--- config.mk ---
export PLATFORM = asap7
export DESIGN_NAME = meta_write_scheduler
export DESIGN_NICKNAME = d
export VERILOG_FILES = /design/src/rtl/meta_write_scheduler.sv
export SDC_FILE = /design/constraint.sdc
export NUM_CORES = 1
export LEC_CHECK = 0
export ABC_AREA = 1
export ABC_CLOCK_PERIOD_IN_PS = 350
export BUFFER_PORTS_ARGS = -buffer_cell BUFx4_ASAP7_75t_R
export CAP_MARGIN = 20
export CELL_PAD_IN_SITES_DETAIL_PLACEMENT = 1
export CELL_PAD_IN_SITES_GLOBAL_PLACEMENT = 1
export CORE_ASPECT_RATIO = 1.25
export CORE_MARGIN = 2
export CORE_UTILIZATION = 44
export CORNER = TC
export DETAILED_ROUTE_END_ITERATION = 12
export PLACE_DENSITY_LB_ADDON = 0.3
export SLEW_MARGIN = 30
export SYNTH_ARGS = -nofsm -noshare
export SYNTH_HDL_FRONTEND = slang
export SYNTH_SLANG_ARGS = --single-unit
--- constraint.sdc ---
# times in ps, capacitances in fF
create_clock -name clock -period 350 [get_ports clock]
set_input_delay 17.5 -clock clock [delete_from_list [all_inputs] [get_ports clock]]
set_output_delay 17.5 -clock clock [all_outputs]
set_load 0.5 [all_outputs]
--- src/rtl/meta_write_scheduler.sv ---
// Round-robin scheduler for L1 metadata writes from two requesters onto the tag-array
// write port, through a 2-entry FIFO with read-port deferral and a bounded-stall force.
module meta_write_scheduler #(
  parameter int IDX_W     = 6,
  parameter int WAYS      = 4,
  parameter int TAG_W     = 20,
  parameter int COH_W     = 2,
  parameter int STALL_MAX = 7
) (
  input  logic             clock,
  input  logic             reset,
  input  logic             in0_valid,
  output logic             in0_ready,
  input  logic [IDX_W-1:0] in0_idx,
  input  logic [WAYS-1:0]  in0_way_en,
  input  logic [TAG_W-1:0] in0_tag,
  input  logic [COH_W-1:0] in0_coh,
  input  logic             in1_valid,
  output logic             in1_ready,
  input  logic [IDX_W-1:0] in1_idx,
  input  logic [WAYS-1:0]  in1_way_en,
  input  logic [TAG_W-1:0] in1_tag,
  input  logic [COH_W-1:0] in1_coh,
  input  logic             rd_busy,
  output logic             out_valid,
  input  logic             out_ready,
  output logic [IDX_W-1:0] out_idx,
  output logic [WAYS-1:0]  out_way_en,
  output logic [TAG_W-1:0] out_tag,
  output logic [COH_W-1:0] out_coh,
  output logic             out_src,
  output logic             force_wr,
  input  logic [IDX_W-1:0] lookup_idx,
  output logic             lookup_hit
);

  localparam logic [3:0] STALL_LIM = 4'(STALL_MAX);

  typedef struct packed {
    logic [IDX_W-1:0] idx;
    logic [WAYS-1:0]  way_en;
    logic [TAG_W-1:0] tag;
    logic [COH_W-1:0] coh;
    logic             src;
  } entry_t;

  entry_t     mem [2];
  logic       head, tail, rr_ptr;
  logic [1:0] count;
  logic [3:0] scnt;

  logic   space, grant0, grant1, accept, fire, scnt_inc;
  logic   valid0, valid1;
  entry_t push_e, head_e;

  // NOTE: every always_comb output gets a default first so no latch can be inferred.
  always_comb begin
    space  = (count != 2'd2);
    grant0 = in0_valid & (~in1_valid | ~rr_ptr);
    grant1 = in1_valid & (~in0_valid | rr_ptr);
    // Ready is masked by reset because space is true while the FIFO is held empty.
    in0_ready = reset & space & grant0;
    in1_ready = reset & space & grant1;
    accept    = in0_ready | in1_ready;

    push_e = '{idx: in0_idx, way_en: in0_way_en, tag: in0_tag, coh: in0_coh, src: 1'b0};
    if (grant1) begin
      push_e = '{idx: in1_idx, way_en: in1_way_en, tag: in1_tag, coh: in1_coh, src: 1'b1};
    end

    head_e     = mem[head];
    out_idx    = head_e.idx;
    out_way_en = head_e.way_en;
    out_tag    = head_e.tag;
    out_coh    = head_e.coh;
    out_src    = head_e.src;

    out_valid = (count != 2'd0) & (~rd_busy | force_wr);
    fire      = out_valid & out_ready;
    scnt_inc  = (count != 2'd0) & rd_busy & ~force_wr;

    valid0     = (count == 2'd2) | ((count == 2'd1) & (head == 1'b0));
    valid1     = (count == 2'd2) | ((count == 2'd1) & (head == 1'b1));
    lookup_hit = (valid0 & (mem[0].idx == lookup_idx)) |
                 (valid1 & (mem[1].idx == lookup_idx));
  end

  // NOTE: state uses non-blocking assignments so every flop samples pre-edge values.
  // NOTE: the two entry registers are reset so out_* read zero while in reset.
  always_ff @(posedge clock or negedge reset) begin
    if (!reset) begin
      mem[0] <= '0;
      mem[1] <= '0;
      head   <= 1'b0;
      tail   <= 1'b0;
      count  <= 2'd0;
      rr_ptr <= 1'b0;
    end else begin
      if (accept) begin
        mem[tail] <= push_e;
        tail      <= ~tail;
        rr_ptr    <= in0_ready;  // after granting k, the other requester has priority
      end
      if (fire) head <= ~head;
      case ({accept, fire})
        2'b10:   count <= count + 2'd1;
        2'b01:   count <= count - 2'd1;
        default: count <= count;
      endcase
    end
  end

  // force_wr rises together with scnt reaching the limit and holds until the write fires.
  always_ff @(posedge clock or negedge reset) begin
    if (!reset) begin
      scnt     <= 4'd0;
      force_wr <= 1'b0;
    end else begin
      if (fire || count == 2'd0) scnt <= 4'd0;
      else if (scnt_inc)         scnt <= scnt + 4'd1;

      if (fire)                                    force_wr <= 1'b0;
      else if (scnt_inc && scnt + 4'd1 == STALL_LIM) force_wr <= 1'b1;
    end
  end

endmodule

# Yosys cells after proc, flatten, opt, wreduce, memory -nomap -nowiden
# Index checks and enable logic that the tools add are counted.
[totals]
register_bits = 76
inputBits = 76
elab_cells = 79
[classes]
n_mux = 12
bitwise_logic = 29
n_addsub = 3
reduce_logical = 8
n_lt_le_gt_ge = 3
n_eq_ne = 8
[ops]
columns = ["operator", "n"]
rows = [
  ["$mux W33", 5],
  ["$bwmux W66", 1],
  ["$demux W33 S1", 1],
  ["$and A1 B1 Y1", 13],
  ["$eq A6 B6 Y1", 2],
  ["$mux W4", 2],
  ["$reduce_bool A2 Y1", 4],
  ["$not A1 Y1", 7],
  ["$or A1 B1 Y1", 7],
  ["$add A4 B1 Y4 const B", 1],
  ["$eq A2 B1 Y1 const B", 2],
  ["$eq A2 B2 Y1 const B", 2],
  ["$eq A4 B3 Y1 const B", 1],
  ["$ge A2 B2 Y1 const B", 2],
  ["$not A1 Y2", 2],
  ["$pmux W2 S2", 1],
  ["$add A2 B1 Y2 const B", 1],
  ["$logic_and A1 B1 Y1", 2],
  ["$logic_not A2 Y1", 1],
  ["$lt A2 B1 Y1 const B", 1],
  ["$mux W1", 2],
  ["$ne A2 B2 Y1 const B", 1],
  ["$sub A2 B1 Y2 const B", 1],
  ["$logic_or A1 B1 Y1", 1],
]

# Logic depth before layout (Yosys ltp)
# Gate-level depths: netlist (run 1).
[logic_depth]
ltp_word = 7
ltp_mapped = 8
mapped_depth_nobuf = 7

# Worst setup path before layout (run 1)
# Ideal clock, no wire load.
[synth_path]
path_kind = "register to register"
from = "reg count[0]"
to = "reg mem[34] (netlist name)"
arrival_time_ps = 260.1
setup_slack_ps = 64.6
synth_period_minus_slack_ps = 285.4
path_stages_with_launch = 8
required_time_ps = 324.8
path_cell_list = "DFFASRHQNx1 INVx1 OAI21x1 AOI21x1 NAND2x1 BUFx6f BUFx4f OAI21x1"
[synth_via]
elab_chain_cells = 4
word_cells_on_any_way = 5
cone_classes = "1 x eq/ne; 4 x bitwise"
[synth_lines]
columns = ["element", "line_no", "rtl"]
rows = [
  ["start: declaration", "49", "logic [1:0] count;"],
  ["start signal: assignment", "106", "2'b10: count <= count + 2'd1;"],
  ["start signal: assignment", "107", "2'b01: count <= count - 2'd1;"],
  ["start signal: assignment", "108", "default: count <= count;"],
  ["$ne A2 B2 Y1 *", "58", "space = (count != 2'd2);"],
  ["$and A1 B1 Y1 *", "62, 63", ""],
  ["$and A1 B1 Y1 (on tied branches)", "62, 63", ""],
  ["$or A1 B1 Y1 *", "64", "accept = in0_ready | in1_ready;"],
  ["end signal: indexed assignment", "100", "mem[tail] <= push_e;"],
  ["end: declaration", "47", "entry_t mem [2];"],
]
# Mark *: on every way between the ends. The rest lies on a longest branch, timed or not.
# A chain may end at the register's enable or synchronous reset.

# Worst setup path after layout (run 1)
[layout_path]
from = "reg rr_ptr"
to = "out in1_ready"
[layout_via]
elab_chain_cells = 3
[layout_lines]
columns = ["element", "line_no", "rtl"]
rows = [
  ["start: declaration", "48", "logic head, tail, rr_ptr;"],
  ["start signal: assignment", "102", "rr_ptr <= in0_ready;"],
  ["$or A1 B1 Y1", "60", "grant1 = in1_valid & (~in0_valid | rr_ptr);"],
  ["$and A1 B1 Y1", "60", ""],
  ["$and A1 B1 Y1", "63", "in1_ready = reset & space & grant1;"],
  ["end: declaration", "19", "output logic in1_ready,"],
]
# No other way between the ends.

==> out/metrics.yaml, run 1 <==
run_status:
  run_status: "finished, final reports clean"
worst_setup_path:
  start_kind: "flip-flop"
  r2r-start: "count[0]$_DFFE_PN0P_"
  worstReg2RegEnd: "mem[51]$_DFFE_PN0P_"
  crit_fanout: 33
  reg2reg_depth: 7
  reg2reg_slack_ps: 24
  worstPathArrival_ps: 316
  worstSetupPathType: "flip-flop to output port"
  cp-end-kind: "output port"
  required_ps: 333
placed_design:
  gp_congestion: 0.550
  dp.cells: 752
  dpl.hpwl_um: 1220
  pre_cts_ws_ps: 47.1
  port_buffers: 113
cts:
  clk_pin_slew_ps: 23
  cts_root_buffer: "BUFx4"
  cts_tree: "done"
  clock_latency_ps: 63
  clockBufferDepth: 2
  cts_sinks: 76
  cts_setup_buffers: 0
  h-tree-depth: 3
  numCtsBuffers: 9
sta:
  maxSlewViolCount: 0
  min_period_over_period_pct: 95.2
  fin_hold_ws_ps: 1.93
  skew_ps: 4.08
  tns_ps: 0
  maxSlewHeadroom_pct: 54.0
  setup_ws_ps: 16.7
  setup_viol: 0
  timing.fmax_mhz: 3000
  fin_crit_ps: 333
  finalHoldViolCount: 0
  rsz0062_at_grt: "no"
  tightest_slew_ps: 147
finish:
  nets: 824
  stdcell_count: 851
  area_delta_synth_final_pct: 36.2
  drive_gt1_share_pct: 38.6
  diodes: 0
global_route:
  grt_max_degree: 74
  gr-total-overflow: 0
  grt_pass1_vias: 5444
  grt_pass1_wl_um: 2740
  grt_util_all_layers_pct: 7.86
floorplanning:
  core-area_um2: 149
  start_util_pct: 45.5
  fp.dieH_um: 17.9
  io_pins: 114
  die_area_um2: 270
  rows: 50
  dieWidth_um: 15.1
power:
  switchingPower_mw: 0.605
  power.leakage_nw: 65.3
  clkPwrFrac_pct: 10.8
  powerDensity_mw_per_mm2: 16600
  p_comb_share_pct: 57.3
  ir_drop_mv: 6.50
  swShare_pct: 39.5
  p_int_mw: 0.927
  seqPwrFrac_pct: 31.8
  fin_total_pwr_mw: 1.53
route:
  num_vias: 5260
  routed_wl_um: 1780
  ant_nets: 0
  routedWlPerCell_um: 2.09
  drcViolationCount: 0
  drt-initial-drc-count: 101
  vias_per_cell: 6.18
  first_pass_iters: 2
hold_path:
  min_to: "mem[1]$_DFFE_PN0P_"
  holdCritPathClass: "input port to flip-flop"
  min_from: "in1_coh[0]"
  holdPathStages: 4
synthesis:
  seq_area_frac_synth_pct: 42.6
  synth_top_cell_by_area: "DFFASRHQNx1"
  ys_types: 25
  async_reset_ff_share_pct: 100
  yosys_warnings: 1
  syn-cell-area_um2: 67.7
  ys.flop_type: "DFFASRHQNx1"
  synth_commonest_cells: "DFFASRHQNx1 (76), AO21x1 (71), OAI21x1 (68)"
  yosysMostFrequentCell: "DFFASRHQNx1"
  synth_top_area_share_pct: 42.6
  synth_cells: 483
  avgSynthCellArea_um2: 0.140
  synth.ff_latch_count: 76
  synth_area_leaders: "DFFASRHQNx1 (43%), OAI21x1 (12%), AO21x1 (9.2%)"
run:
  cap_violations: 0
[kinds of logic after synthesis]
family                 synth area share, %
AO/OA/AOI/OAI                         28.7
other                               0.0647
buffers and inverters                 7.18
flip-flops                            42.6
AND/OR/NAND/NOR                       17.5
XOR/XNOR                              4.03
[power by group through the flow]
| stage | combinational, mW | sequential [mW] | clock [mW] |
|---|---|---|---|
| after global placement | 0.840 | 0.492 | 0 |
| final | 0.878 | 0.488 | 0.166 |
| after detailed placement | 0.855 | 0.497 | 0 |
| after global routing | 0.929 | 0.495 | 0.175 |
| after CTS | 0.881 | 0.489 | 0.167 |
| after floorplan | 0.639 | 0.483 | 0 |
[registers in the layout, summed over array words and instances (netlist names)]
register  flops
mem          66
count         2
force_wr      1
scnt          4
head          1
tail          1
rr_ptr        1
[how the worst max path moves through the flow]
stage                                    start                   to  slack (ps)  cells after the start
after floorplan           count[0]$_DFFE_PN0P_  mem[34]$_DFFE_PN0P_          65                      7
after global placement    count[0]$_DFFE_PN0P_  mem[49]$_DFFE_PN0P_          56                      7
after detailed placement  count[0]$_DFFE_PN0P_  mem[52]$_DFFE_PN0P_          47                      7
after CTS                   rr_ptr$_DFFE_PN0P_            in1_ready           2                      5
after global routing        rr_ptr$_DFFE_PN0P_            in1_ready           1                      5
final                       rr_ptr$_DFFE_PN0P_            in1_ready          17                      5
[stage by stage]
stage	util, %	area, um2
global placement	56.4	83.8
global route	62.0	92.1
detailed placement	56.4	83.8
finish	62.0	92.1
floorplan	-	70.9
CTS	60.7	90.3
[timing repair]
item,4_1_cts,5_1_grt
hold buffers,67,16
resized for setup,0,1
setup endpoints to repair,0,1
hold endpoints to repair,67,19
[cell type report]
type	count	area (um2)
fillers	1163	56.6
multi-input cells	327	33.9
flip-flops and latches	76	28.8
repair buffers	209	19.4
tie cells	76	3.32
well taps	100	2.92
inverters	49	2.16
clock buffers	13	1.55
clock inverters	1	0.0729
[worst max-delay path, cell delays in order, from the launching register on]
cell and delay (ps):
DFFASRHQNx1 75, INVx2 19, OAI21x1 20, BUFx4 62, NOR2x1 36, BUFx4 36
[metal layers]
metal / GRT usage (%) / share of wire, % / wire length, um
M2: 14.1 / 31 / 558
M4: 3.03 / 8.7 / 155
M5: 3.18 / 5.2 / 93
M6: 0 / 0 / 0
M3: 17.7 / 55 / 974
M7: 0 / 0 / 0
[cell usage in the layout, fill, tap and decap left out]
| cell type | instances |
|---|---|
| AO21x1 | 71 |
| INVx3 | 1 |
| AO22x1 | 1 |
| OAI21x1 | 68 |
| DFFASRHQNx1 | 76 |
| NOR2x1 | 42 |
| AND2x2 | 35 |
| BUFx6f | 1 |
| NOR3x1 | 1 |
| AND3x1 | 5 |
| NAND2x2 | 10 |
| XOR2x2 | 8 |
| AO22x2 | 1 |
| OR3x1 | 2 |
| NAND2x1 | 29 |
| BUFx3 | 8 |
| BUFx8 | 2 |
| XNOR2x2 | 9 |
| BUFx10 | 2 |
| BUFx2 | 84 |
| NAND3x1 | 2 |
| BUFx4 | 123 |
| INVx2 | 1 |
| BUFx16f | 2 |
| AOI21x1 | 40 |
| OA21x2 | 3 |
| INVx1 | 48 |
| TIEHIx1 | 76 |
No activity file was read; power rests on OpenSTA's default activity.
==> run 2: changes to the inputs <==
Settings changed: ABC_CLOCK_PERIOD_IN_PS 350 to 420, CORE_UTILIZATION 44 to 47, SETUP_SLACK_MARGIN set to 50.0.
Clock period 350 ps to 420 ps, I/O delays scaled along.
==> run 2 against run 1 <==
Total power shrank 18%. Cell area shrank 4.7%. Count of clock-buffer cells in the layout stayed put. Clock power is 16% lower. Register-to-register slack better by 70 ps. Routed wire length down 4.1%. Worst setup slack better by 45 ps. First-iteration DRC count grew 20%. Critical path depth down 1. Sequential share of layout area is 1.5 points higher. Hold slack improved by 1.6 ps. Combinational power shrank 19%. Critical path type unchanged.
==> out/metrics.yaml, run 2 (synthesized netlist as in run 1, its figures left out) <==
floorplanning:
  die_area_um2: 256  # was 270 um2
  fp.dieH_um: 17.4  # was 17.9 um
  rows: 49  # was 50
  io_pins: 114  # unchanged
  dieWidth_um: 14.7  # was 15.1 um
  core-area_um2: 141  # was 149 um2
  start_util_pct: 48.1  # was 45.5%
finish:
  top_register: "mem"  # unchanged
  final_cell_area_um2: 87.8  # was 92.1 um2
  nets: 773  # was 824
  drive_gt1_share_pct: 34.1  # was 38.6%
  mostFrequentLayoutCells: "BUFx4 (122), DFFASRHQNx1 (76), TIEHIx1 (76), AO21x1 (71), OAI21x1 (68)"  # was BUFx4 (123), BUFx2 (84), DFFASRHQNx1 (76), TIEHIx1 (76), AO21x1 (71)
  fill_cells: 1081  # was 1163
  reg_top3: "mem (66), scnt (4), count (2)"  # unchanged
  diodes: 0  # unchanged
  largest_register_ffs: 66  # unchanged
  area_delta_synth_final_pct: 29.8  # was 36.2%
  final_common_cell: "BUFx4"  # unchanged
  stdcell_count: 798  # was 851
power:
  fin_total_pwr_mw: 1.26  # was 1.53 mW
  p_comb_share_pct: 56.1  # was 57.3%
  seqPwrFrac_pct: 32.8  # was 31.8%
  powerDensity_mw_per_mm2: 14400  # was 16600 mW/mm2
  clkPwrFrac_pct: 11.1  # was 10.8%
  switchingPower_mw: 0.500  # was 0.605 mW
  ir_drop_mv: 5.05  # was 6.50 mV
  swShare_pct: 39.6  # was 39.5%
  power.leakage_nw: 60.6  # was 65.3 nW
  p_int_mw: 0.762  # was 0.927 mW
global_route:
  grt_pass1_vias: 5255  # was 5444
  grt_max_degree: 47  # was 74
  gr-total-overflow: 0  # unchanged
  grt_util_all_layers_pct: 8.19  # was 7.86%
  grt_pass1_wl_um: 2680  # was 2740 um
route:
  routedWlPerCell_um: 2.14  # was 2.09 um
  drcViolationCount: 0  # unchanged
  ant_nets: 0  # unchanged
  num_vias: 5028  # was 5260
  vias_per_cell: 6.30  # was 6.18
  first_pass_iters: 3  # was 2
  drt-initial-drc-count: 121  # was 101
  routed_wl_um: 1710  # was 1780 um
cts:
  numCtsBuffers: 9  # unchanged
  clock_latency_ps: 63  # about the same
  cts_hold_buf: 34  # was 67
  cts_setup_buffers: 0  # unchanged
  post_cts_resized: 0  # unchanged
  clk_pin_slew_ps: 23  # about the same
  cts_tree: "done"  # unchanged
  h-tree-depth: 3  # unchanged
  clockBufferDepth: 2  # unchanged
  cts_root_buffer: "BUFx4"  # unchanged
  cts_sinks: 76  # unchanged
sta:
  fin_crit_ps: 358
  maxSlewViolCount: 0  # unchanged
  tns_ps: 0  # unchanged
  tightest_slew_ps: 151  # was 147 ps
  min_period_over_period_pct: 85.2
  rsz0062_at_grt: "no"  # unchanged
  setup_ws_ps: 62.2  # was 16.7 ps
  timing.fmax_mhz: 2790
  skew_ps: 3.46  # was 4.08 ps
  finalHoldViolCount: 0  # unchanged
  maxSlewHeadroom_pct: 52.7  # was 54.0%
  setup_viol: 0  # unchanged
run_status:
  run_status: "finished, final reports clean"  # unchanged
placed_design:
  pre_cts_ws_ps: 103  # was 47.1 ps
  port_buffers: 113  # unchanged
  gp_congestion: 0.562  # was 0.550
  dpl_cell_area_um2: 83.6  # was 83.8 um2
  dpl.hpwl_um: 1260  # was 1220 um
  dp.cells: 750  # was 752
hold_path:
  holdCritPathClass: "input port to flip-flop"  # unchanged
  min_from: "in1_tag[12]"  # was in1_coh[0]
  holdPathStages: 4  # unchanged
  min_to: "mem[15]$_DFFE_PN0P_"  # was mem[1]$_DFFE_PN0P_
worst_setup_path:
  required_ps: 399  # was 333 ps
  cp-end-kind: "output port"  # unchanged
  reg2reg_slack_ps: 94  # was 24 ps
  crit_fanout: 46  # was 33
  reg2reg_depth: 7  # unchanged
  worstReg2RegEnd: "mem[58]$_DFFE_PN0P_"  # was mem[51]$_DFFE_PN0P_
  r2r-start: "count[0]$_DFFE_PN0P_"  # unchanged
  start_kind: "flip-flop"  # unchanged
  worstPathArrival_ps: 337  # was 316 ps
  worstSetupPathType: "flip-flop to output port"  # unchanged
run:
  cap_violations: 0  # unchanged
==> run 2: power groups by stage <==
stage               Clock [mW]  Sequential, mW  Combinational [mW]
global placement             0           0.417               0.691
CTS                      0.141           0.415               0.715
floorplan                    0           0.403               0.533
finish                   0.140           0.414               0.708
detailed placement           0           0.421               0.706
global route             0.147           0.421               0.747
==> run 2: per-stage QoR <==
stage	hold WS (ps)	util, %
CTS	3.04	62.4
global placement	39.9	59.4
global route	1.52	62.4
detailed placement	40.7	59.4
floorplan	-0.163	-
finish	3.50	62.4
==> run 2: layout make-up <==
class / instances / area, um2 / share of cell area [%]
Clock inverter: 1 / 0.0729 / 0.0830
Timing Repair Buffer: 158 / 15.0 / 17.1
Inverter: 49 / 2.16 / 2.46
Tie cell: 76 / 3.32 / 3.79
Sequential cell: 76 / 28.8 / 32.8
Multi-Input combinational cell: 327 / 33.9 / 38.7
Clock buffer: 13 / 1.62 / 1.84
Tap cell: 98 / 2.86 / 3.25
==> run 2: per-layer routing <==
metal  global-route usage [%]  vias to the layer above  wire length [um]
M1                          -                     1918                 -
M2                       15.0                     2768               533
M3                       18.4                      269               919
M4                       3.46                       73               171
M5                       2.69                        0                84
M6                          0                        0                 0
M7                          0                        -                 0
==> run 2: worst max path at each step <==
| stage | slack, ps | from | endpoint | depth (start not counted) |
|---|---|---|---|---|
| after global routing | 54 | head$_DFFE_PN0P_ | out_coh[1] | 4 |
| after floorplan | 135 | count[0]$_DFFE_PN0P_ | mem[34]$_DFFE_PN0P_ | 7 |
| final | 62 | head$_DFFE_PN0P_ | out_tag[8] | 4 |
| after detailed placement | 103 | count[0]$_DFFE_PN0P_ | mem[63]$_DFFE_PN0P_ | 7 |
| after CTS | 72 | rr_ptr$_DFFE_PN0P_ | in1_ready | 5 |
| after global placement | 108 | count[0]$_DFFE_PN0P_ | count[0]$_DFFE_PN0P_ | 6 |
==> run 2: worst max-delay path, stage by stage (launching register included) <==
cell	delay, ps
DFFASRHQNx1	114
BUFx6f	53
NOR2x1	27
AO21x1	27
BUFx4	27
==> run 3: changes to the inputs <==
Settings changed: ABC_CLOCK_PERIOD_IN_PS 420 to 341, CORE_UTILIZATION 47 to 44.
Clock period 420 ps to 341 ps, I/O delays scaled along.
==> run 3 against run 2 <==
Routed wire length up 5.8%. Global-route usage fell by 0.40 points. Via count rose by 6.1%. Combinational power rose by 37%. Cell area up 7.6%. Worst setup slack worse by 37 ps. Sequential cell count unchanged. Clock power up 16%. Non-clock buffer count up 57. Register-to-register slack got worse by 68 ps. Die area is 5.1% higher. Final cell count is 7.6% higher. Largest power group unchanged.
==> out/metrics.yaml, run 3 (synthesized netlist as in run 1, its figures left out) <==
power:
  seqPwrFrac_pct: 30.5  # was 32.8%
  powerDensity_mw_per_mm2: 17300  # was 14400 mW/mm2
  clkPwrFrac_pct: 10.0  # was 11.1%
  p_int_mw: 0.976  # was 0.762 mW
  p_comb_share_pct: 59.5  # was 56.1%
  ir_drop_mv: 8.00  # was 5.05 mV
  switchingPower_mw: 0.657  # was 0.500 mW
  swShare_pct: 40.2  # was 39.6%
  power.leakage_nw: 69.2  # was 60.6 nW
sta:
  rsz0062_at_grt: "yes"  # was no
  tightest_slew_ps: 145  # was 151 ps
  finalHoldViolCount: 0  # unchanged
  fin_crit_ps: 315
  timing.fmax_mhz: 3170
  maxSlewHeadroom_pct: 54.7  # was 52.7%
  min_period_over_period_pct: 92.5
  tns_ps: 0  # unchanged
  maxSlewViolCount: 0  # unchanged
  setup_viol: 0  # unchanged
  skew_ps: 4.27  # was 3.46 ps
route:
  ant_nets: 0  # unchanged
  first_pass_iters: 4  # was 3
  drcViolationCount: 0  # unchanged
  vias_per_cell: 6.21  # was 6.30
  num_vias: 5334  # was 5028
  drt-initial-drc-count: 118  # was 121
  routed_wl_um: 1810  # was 1710 um
  routedWlPerCell_um: 2.10  # was 2.14 um
cts:
  clk_pin_slew_ps: 26  # was 23 ps
  numCtsBuffers: 9  # unchanged
  clock_latency_ps: 63  # about the same
  h-tree-depth: 3  # unchanged
  cts_tree: "done"  # unchanged
  cts_root_buffer: "BUFx4"  # unchanged
  cts_sinks: 76  # unchanged
  clockBufferDepth: 2  # unchanged
hold_path:
  holdCritPathClass: "input port to flip-flop"  # unchanged
  holdPathStages: 4  # unchanged
floorplanning:
  fp.dieH_um: 17.9  # was 17.4 um
  dieWidth_um: 15.1  # was 14.7 um
  start_util_pct: 45.5  # was 48.1%
  rows: 50  # was 49
  die_area_um2: 270  # was 256 um2
  io_pins: 114  # unchanged
  core-area_um2: 149  # was 141 um2
worst_setup_path:
  required_ps: 398  # was 399 ps
  start_kind: "flip-flop"  # unchanged
  crit_fanout: 33  # was 46
  worstPathArrival_ps: 372  # was 337 ps
  cp-end-kind: "flip-flop"  # was output port
  worstSetupPathType: "flip-flop to flip-flop"  # was flip-flop to output port
  cp_cell_sequence: "INVx1 > OAI21x1 > AOI21x1 > NAND2x2 > BUFx24 > NAND2x1 > OAI21x1"  # was BUFx6f > NOR2x1 > AO21x1 > BUFx4
  reg2reg_depth: 7  # unchanged
  cp_common_cell: "OAI21x1"
  cpPeakStageDelay_ps: 70  # was 114 ps
  cpMaxStageDelayCell: "DFFASRHQNx1"  # unchanged
finish:
  fill_cells: 1154  # was 1081
  reg_top3: "mem (66), scnt (4), count (2)"  # unchanged
  drive_gt1_share_pct: 41.1  # was 34.1%
  nets: 830  # was 773
  area_delta_synth_final_pct: 39.7  # was 29.8%
  final_common_cell: "BUFx4"  # unchanged
  largest_register_ffs: 66  # unchanged
  fin_util_pct: 63.5  # was 62.4%
  final_cell_area_um2: 94.5  # was 87.8 um2
  top_register: "mem"  # unchanged
  diodes: 0  # unchanged
  mostFrequentLayoutCells: "BUFx4 (123), DFFASRHQNx1 (76), TIEHIx1 (76), BUFx2 (76), AO21x1 (71)"  # was BUFx4 (122), DFFASRHQNx1 (76), TIEHIx1 (76), AO21x1 (71), OAI21x1 (68)
global_route:
  gr-total-overflow: 0  # unchanged
  grt_max_degree: 74  # was 47
  grt_pass1_wl_um: 2740  # was 2680 um
  grt_util_all_layers_pct: 7.79  # was 8.19%
  grt_pass1_vias: 5434  # was 5255
run:
  cap_violations: 0  # unchanged
placed_design:
  gp_congestion: 0.563  # was 0.562
  port_buffers: 113  # unchanged
  dpl.hpwl_um: 1200  # was 1260 um
  dpl_cell_area_um2: 83.8  # was 83.6 um2
run_status:
  run_status: "finished, final reports clean"  # unchanged
run 3: cell count changes in the layout (fill, tap and decap cells not counted), sizes merged:
cell / before / now
INV: 50 / 55
BUF: 171 / 225
run 3: what timing repair did:
| action | CTS | global route |
|---|---|---|
| pin swaps | 0 | 1 |
| hold buffers | 67 | 9 |
| gates resized for setup | 14 | 17 |
| setup buffers | 2 | 7 |
| hold endpoints to repair | 67 | 11 |
| cloned | 1 | 1 |
| setup endpoints to repair | 57 | 62 |
run 3: per-stage QoR:
| step | hold WS (ps) | cells | setup WS, ps | power [mW] |
|---|---|---|---|---|
| 2_1_floorplan | -4.11 | 558 | 55.6 | 1.15 |
| 3_3_place_gp | 17.3 | 753 | 46.7 | 1.37 |
| 3_5_place_dp | 17.4 | 753 | 39.9 | 1.39 |
| 4_1_cts | 0.0215 | 839 | 42.8 | 1.59 |
| 5_1_grt | 0.222 | 859 | 21.2 | 1.70 |
| 6_report | 1.84 | 859 | 25.6 | 1.63 |
run 3: power by group through the flow:
stage                     Sequential, mW  Clock (mW)  Combinational, mW
after floorplan                    0.496           0              0.656
after global placement             0.505           0              0.863
after detailed placement           0.509           0              0.878
after CTS                          0.498       0.163              0.926
after global routing               0.505       0.171               1.02
final                              0.498       0.163              0.971
run 3: worst paths after layout:
check	from	end	slack [ps]
max reg2reg	count[0]$_DFFE_PN0P_	mem[53]$_DFFE_PN0P_	26
min in group asynchronous	reset	mem[28]$_DFFE_PN0P_	14
min	in0_tag[0]	mem[36]$_DFFE_PN0P_	2
max	count[0]$_DFFE_PN0P_	mem[53]$_DFFE_PN0P_	26
max in group asynchronous	reset	mem[22]$_DFFE_PN0P_	206
min reg2reg	scnt[1]$_DFFE_PN0P_	scnt[1]$_DFFE_PN0P_	62
run 3: final cells by class:
cell class / count / area (um2) / area share (%)
Inverter: 49 / 2.16 / 2.28
Tap cell: 100 / 2.92 / 3.09
Tie cell: 76 / 3.32 / 3.52
Multi-Input combinational cell: 327 / 34.8 / 36.8
Sequential cell: 76 / 28.8 / 30.5
Clock inverter: 6 / 0.467 / 0.494
Clock buffer: 10 / 1.09 / 1.16
Timing Repair Buffer: 215 / 21.0 / 22.2
run 3: routing by layer:
layer  global-route usage (%)  vias up  wire length, um  share of wire, %
M1                          -     2034                -                 -
M2                       14.5     2949              570                32
M3                       17.4      277              982                54
M4                       3.25       74              174               9.6
M5                       2.44        0               80               4.4
M6                          0        0                0                 0
M7                          0        -                0                 0
run 3: critical path: cells and delay by family (launching register included):
family                 cells  cell delay [ps]
buffers and inverters      2               62
flip-flops                 1               70
AND/OR/NAND/NOR            2               61
AO/OA/AOI/OAI              3               74
